==> config.mk <==
export PLATFORM = asap7
export DESIGN_NAME = cache_line_fill
export DESIGN_NICKNAME = d
export VERILOG_FILES = /design/src/rtl/cache_line_fill_pkg.sv /design/src/rtl/cache_line_fill.sv
export SDC_FILE = /design/constraint.sdc
export NUM_CORES = 1
export LEC_CHECK = 0
export BUFFER_PORTS_ARGS = -buffer_cell BUFx2_ASAP7_75t_R
export CORE_ASPECT_RATIO = 0.6
export CORE_MARGIN = 2
export CORE_UTILIZATION = 46
export CORNER = TC
export DETAILED_ROUTE_END_ITERATION = 7
export PLACE_DENSITY = 0.93
export SETUP_SLACK_MARGIN = 30.0
export SLEW_MARGIN = 20
export SYNTH_ARGS = -nofsm -noshare
export SYNTH_HDL_FRONTEND = slang
export SYNTH_SLANG_ARGS = --single-unit
==> constraint.sdc <==
# times in ps, capacitances in fF
create_clock -name clk -period 410 [get_ports clk]
set_input_delay 20.5 -clock clk [delete_from_list [all_inputs] [get_ports clk]]
set_output_delay 20.5 -clock clk [all_outputs]
set_load 1 [all_outputs]
==> src/rtl/cache_line_fill_pkg.sv <==
// Shared cache definitions: refill FSM state encodings and a constant-friendly clog2.
package cache_line_fill_pkg;

    typedef enum logic [1:0] {
        IDLE   = 2'd0,
        FILL   = 2'd1,
        COMMIT = 2'd2
    } state_t;

    function automatic int myclog2(input int n);
        int r;
        r = 0;
        while ((1 << r) < n) r++;
        return r;
    endfunction

endpackage

==> src/rtl/cache_line_fill.sv <==
// Cache line refill engine: fetches one line from memory into the data RAM, forwards the
// missed word, then commits the tag. Define CACHE_CRITICAL_WORD_FIRST_EN to fetch the missed word first.
module cache_line_fill
    import cache_line_fill_pkg::*;
#(
    parameter int nr_entries = 32,
    parameter int line_words = 8
) (
    input  logic                                           clk,
    input  logic                                           rst,
    input  logic                                           miss,
    input  logic [31:0]                                    miss_addr,
    output logic                                           busy,
    output logic                                           m_access,
    output logic [31:0]                                    m_addr,
    input  logic                                           m_ack,
    input  logic [31:0]                                    m_data,
    output logic                                           ram_wr_en,
    output logic [myclog2(nr_entries)-1:0]                 ram_write_addr,
    output logic [31:0]                                    ram_write_data,
    output logic [3:0]                                     ram_bytesel,
    output logic                                           crit_valid,
    output logic [31:0]                                    crit_data,
    output logic                                           tag_wr_en,
    output logic [myclog2(nr_entries)-myclog2(line_words)-1:0] tag_index,
    output logic                                           fill_done
);

    localparam int addr_bits = myclog2(nr_entries);
    localparam int offs_bits = myclog2(line_words);
    localparam int idx_bits  = addr_bits - offs_bits;
    localparam logic [offs_bits:0] last_cnt = (offs_bits + 1)'(line_words - 1);

    state_t                 state_q, state_d;
    logic [31:2]            addr_q, addr_d;
    logic [offs_bits-1:0]   offs_q, offs_d;
    logic [offs_bits:0]     count_q, count_d;

    logic                   in_fill;
    logic                   ack;
    logic [offs_bits-1:0]   crit_offs;
    logic [idx_bits-1:0]    line_idx;
    logic                   unused_byte_offs;

    assign in_fill   = (state_q == FILL);
    assign ack       = in_fill & m_ack;
    assign crit_offs = addr_q[offs_bits+1:2];
    assign line_idx  = addr_q[addr_bits+1:offs_bits+2];
    assign unused_byte_offs = ^miss_addr[1:0];

    always_comb begin
        state_d = state_q;
        addr_d  = addr_q;
        offs_d  = offs_q;
        count_d = count_q;
        case (state_q)
            IDLE: begin
                if (miss) begin
                    addr_d  = miss_addr[31:2];
                    count_d = '0;
`ifdef CACHE_CRITICAL_WORD_FIRST_EN
                    offs_d  = miss_addr[offs_bits+1:2];
`else
                    offs_d  = '0;
`endif
                    state_d = FILL;
                end
            end
            FILL: begin
                // Offset wraps naturally at line_words since it is exactly offs_bits wide.
                if (m_ack) begin
                    offs_d  = offs_q + 1'b1;
                    count_d = count_q + 1'b1;
                    if (count_q == last_cnt) state_d = COMMIT;
                end
            end
            COMMIT:  state_d = IDLE;
            default: state_d = IDLE;
        endcase
    end

    always_ff @(posedge clk) begin
        if (rst) begin
            state_q <= IDLE;
            addr_q  <= '0;
            offs_q  <= '0;
            count_q <= '0;
        end else begin
            state_q <= state_d;
            addr_q  <= addr_d;
            offs_q  <= offs_d;
            count_q <= count_d;
        end
    end

    assign busy           = (state_q != IDLE);
    assign m_access       = in_fill;
    assign m_addr         = in_fill ? {addr_q[31:offs_bits+2], offs_q, 2'b00} : 32'd0;

    // RAM write happens in the ack cycle itself; data is not registered.
    assign ram_wr_en      = ack;
    assign ram_bytesel    = ack ? 4'hf : 4'h0;
    assign ram_write_addr = {line_idx, offs_q};
    assign ram_write_data = m_data;

    assign crit_valid     = ack && (offs_q == crit_offs);
    assign crit_data      = m_data;

    assign tag_wr_en      = (state_q == COMMIT);
    assign fill_done      = (state_q == COMMIT);
    assign tag_index      = line_idx;

endmodule

==> impl_metrics.xml <==
<?xml version="1.0" encoding="UTF-8"?>
<metrics>
  <group name="outcome">
    <metric name="run_status" unit="">finished, final reports clean</metric>
  </group>
  <group name="synthesis">
    <metric name="post_synth_num_cell_types" unit="">30</metric>
    <metric name="synthesis.area_per_instance" unit="um^2">0.115</metric>
    <metric name="post_syn_area" unit="um^2">31.2</metric>
    <metric name="sequential_to_total_area_share_from_yosys_stat" unit="%">36.4</metric>
    <metric name="yosysWarnings" unit="">1</metric>
    <metric name="synth_cells" unit="">272</metric>
    <metric name="post_synthesis_sequential_element_count" unit="">39</metric>
  </group>
  <group name="final_layout">
    <metric name="fin_util" unit="%">57.0</metric>
    <metric name="post_route_cells_drive_above_1_share" unit="%">55.5</metric>
    <metric name="postLayoutCellArea" unit="um^2">37.5</metric>
    <metric name="mostFrequentLayoutCells" unit="">147 x BUFx2, 39 x DFFHQNx1, 37 x INVx1</metric>
    <metric name="synthToLayoutAreaGrowth" unit="%">19.9</metric>
    <metric name="layoutNonFillerInstCount" unit="">381</metric>
    <metric name="design.final.nets" unit="">402</metric>
    <metric name="antenna_cells" unit="">0</metric>
    <metric name="commonest_non_fill_non_tap_cell_in_the_layout" unit="">BUFx2</metric>
  </group>
  <group name="clock_network">
    <metric name="clk_root_buffer_cell" unit="">BUFx2</metric>
    <metric name="cts_max_path_buffers" unit="">2</metric>
    <metric name="worstSkewPairLatency" unit="ps">53</metric>
    <metric name="numCtsBuffers" unit="">5</metric>
    <metric name="cts_resized" unit="">0</metric>
    <metric name="cts_hold_repair.buffers" unit="">60</metric>
    <metric name="cts_tree" unit="">built</metric>
    <metric name="ctsHtreeMaxLevel" unit="">2</metric>
    <metric name="cts.clk_slew.worst_paths" unit="ps">36</metric>
    <metric name="post-cts-setup-buffers" unit="">0</metric>
    <metric name="cts.sinks" unit="">39</metric>
  </group>
  <group name="sta">
    <metric name="slew_violations" unit="">0</metric>
    <metric name="actual_transition_at_the_worst_max_transition_pin" unit="ps">150</metric>
    <metric name="setup-violations-final" unit="">0</metric>
    <metric name="timing.slew.headroom" unit="%">53.1</metric>
    <metric name="finalCritPeriodShare" unit="%">81.0</metric>
    <metric name="fin_setup_tns" unit="ps">0</metric>
    <metric name="final_period_minus_worst_setup_slack" unit="ps">332</metric>
    <metric name="unrepaired_setup_endpoints_after_global_routing" unit="">no</metric>
    <metric name="hold_viol_final" unit="">0</metric>
    <metric name="max_freq" unit="MHz">3010</metric>
    <metric name="clock_skew" unit="ps">4.83</metric>
  </group>
  <group name="die">
    <metric name="die_w" unit="um">14.6</metric>
    <metric name="initial_core_utilization" unit="%">47.5</metric>
    <metric name="floorplan.core_area" unit="um^2">65.7</metric>
    <metric name="floorplan.die_area" unit="um^2">152</metric>
    <metric name="core.rowCount" unit="">23</metric>
    <metric name="die-height" unit="um">10.4</metric>
    <metric name="floorplan.io_pins" unit="">181</metric>
  </group>
  <group name="power">
    <metric name="static-leakage-power" unit="nW">34.2</metric>
    <metric name="total_power_after_layout" unit="mW">0.262</metric>
    <metric name="ir_worst_vdd" unit="uV">3750</metric>
    <metric name="power.density_cell_area" unit="nW/um^2">6980</metric>
  </group>
  <group name="worst_hold_path">
    <metric name="hold_path_class" unit="">in -&gt; reg</metric>
    <metric name="whs_path_depth" unit="">3</metric>
  </group>
  <group name="grt">
    <metric name="track_usage" unit="%">5.70</metric>
    <metric name="largest_net_degree_at_the_start_of_global_routing" unit="">34</metric>
    <metric name="grt_overflow_total" unit="">0</metric>
    <metric name="first_global_vias" unit="">2279</metric>
    <metric name="global_route_wire_length_before_repair" unit="um">1140</metric>
  </group>
  <group name="critical_path">
    <metric name="worst_path_dominant_cell_family" unit="">flip-flops</metric>
    <metric name="worstSetupStartpointType" unit="">register</metric>
    <metric name="worst_path_buffer_plus_inverter_count" unit="">3</metric>
    <metric name="crit_required" unit="ps">390</metric>
    <metric name="r2r_slack" unit="ps">118</metric>
    <metric name="critPathMaxFanout" unit="">19</metric>
    <metric name="path_depth" unit="">5</metric>
    <metric name="crit_path_max_incr_delay" unit="ps">120</metric>
    <metric name="reg2reg_to" unit="">offs_q[2]</metric>
    <metric name="setup.worst_path.end_class" unit="">output port</metric>
    <metric name="cp_data_arrival_time" unit="ps">312</metric>
    <metric name="cell_depth_of_the_worst_flop_to_flop_path" unit="">4</metric>
    <metric name="worstReg2RegStart" unit="">state_q[1]</metric>
    <metric name="crit_path_end" unit="">crit_valid</metric>
    <metric name="worstSetupPathType" unit="">reg -&gt; out</metric>
    <metric name="crit_path_cell_trace" unit="">INVx2 -&gt; OR3x2 -&gt; INVx4 -&gt; AND4x1 -&gt; BUFx2</metric>
    <metric name="setup.worst_path.start" unit="">state_q[1]</metric>
    <metric name="critical-path-slowest-cell" unit="">DFFHQNx1</metric>
  </group>
  <group name="placement">
    <metric name="dp.cells" unit="">311</metric>
    <metric name="placed_area" unit="um^2">31.9</metric>
    <metric name="port_buffers" unit="">80</metric>
    <metric name="detailedPlacementHpwl" unit="um">528</metric>
    <metric name="finalWeightedCongestion" unit="">0.523</metric>
  </group>
  <group name="route">
    <metric name="drc_errors" unit="">0</metric>
    <metric name="drt-initial-drc-count" unit="">33</metric>
    <metric name="via_count" unit="">2412</metric>
    <metric name="dr.pass1.iters" unit="">2</metric>
    <metric name="routed_wl" unit="um">762</metric>
    <metric name="drt-vias-per-instance" unit="">6.33</metric>
    <metric name="final_antenna_net_count" unit="">0</metric>
    <metric name="wire_per_inst" unit="um">2.00</metric>
  </group>
  <group name="flow_run">
    <metric name="maxCapViolations" unit="">0</metric>
  </group>
</metrics>
-- routing by layer --
metal	wire length, um	GRT usage, %	vias up
M5	42	1.30	56
M4	90	3.13	81
M1	-	-	928
M7	0	0	-
M3	326	10.4	162
M6	21	1.72	0
M2	282	12.0	1185
-- worst min-delay path by stage --
stage / start / end / slack, ps
final: rst / offs_q[0] / 2
after global routing: rst / offs_q[0] / 2
after CTS: miss_addr[19] / addr_q[19] / 0.2
after detailed placement: m_data[10] / ram_write_data[10] / 41
after global placement: m_data[10] / ram_write_data[10] / 41
after floorplan: rst / count_q[2] / 15
-- where the power goes --
group	leakage, nW	total [mW]	internal, mW	switching, mW
clock network	1.33	0.0834	0.0454	0.0380
logic	24.2	0.0530	0.0285	0.0245
registers	8.71	0.125	0.121	0.00362
-- cell type report --
| type | instances | area [um^2] |
|---|---|---|
| multi-input cells | 101 | 11.3 |
| repair buffers | 143 | 10.4 |
| inverters | 42 | 1.94 |
| tie cells | 2 | 0.0875 |
| fillers | 365 | 28.3 |
| flip-flops and latches | 39 | 11.4 |
| well taps | 46 | 1.34 |
| clock buffers | 8 | 1.04 |
-- cell families after synthesis --
group,synth area share (%)
other,0.140
buffers and inverters,27.4
AOI/OAI and AO/OA,17.8
xor gates and xnor gates,1.54
DFF,36.4
and+or+nand+nor,16.7
-- cell usage after synthesis (all sizes together) --
cell / count / area share (%)
AND2: 4 / 1.3
AND3: 35 / 10
AND4: 2 / 0.65
AO21: 7 / 2.0
AO22: 30 / 13
AOI21: 1 / 0.37
AOI221: 1 / 0.65
BUF: 89 / 21
DFFHQN: 39 / 36
INV: 42 / 6.2
NAND2: 6 / 1.7
NAND3: 1 / 0.51
NOR2: 2 / 0.75
OA211: 2 / 0.75
OAI21: 2 / 0.75
OR2: 1 / 0.28
OR3: 3 / 0.89
OR5: 1 / 0.37
TIELO: 1 / 0.14
XNOR2: 3 / 1.5
-- per-stage QoR --
step | worst slack [ps] | hold WS [ps]
2_1_floorplan | 206 | 15.2
3_3_place_gp | 126 | 41.0
3_5_place_dp | 121 | 41.0
4_1_cts | 76.0 | 0.229
5_1_grt | 63.3 | 2.06
6_report | 77.9 | 2.28
-- worst register-to-register path: cells and delay by family (launching register included) --
family                 cells  stage delay (ps)
DFF                        1              120
and+or+nand+nor            2               71
buffers and inverters      1               65
AOI/OAI and AO/OA          1               24
-- sequential cells by signal (all words and copies together), names as in the netlist --
signal   flops
addr_q      30
count_q      4
offs_q       3
state_q      2
Note: power is estimated with default switching activity, not from simulation.
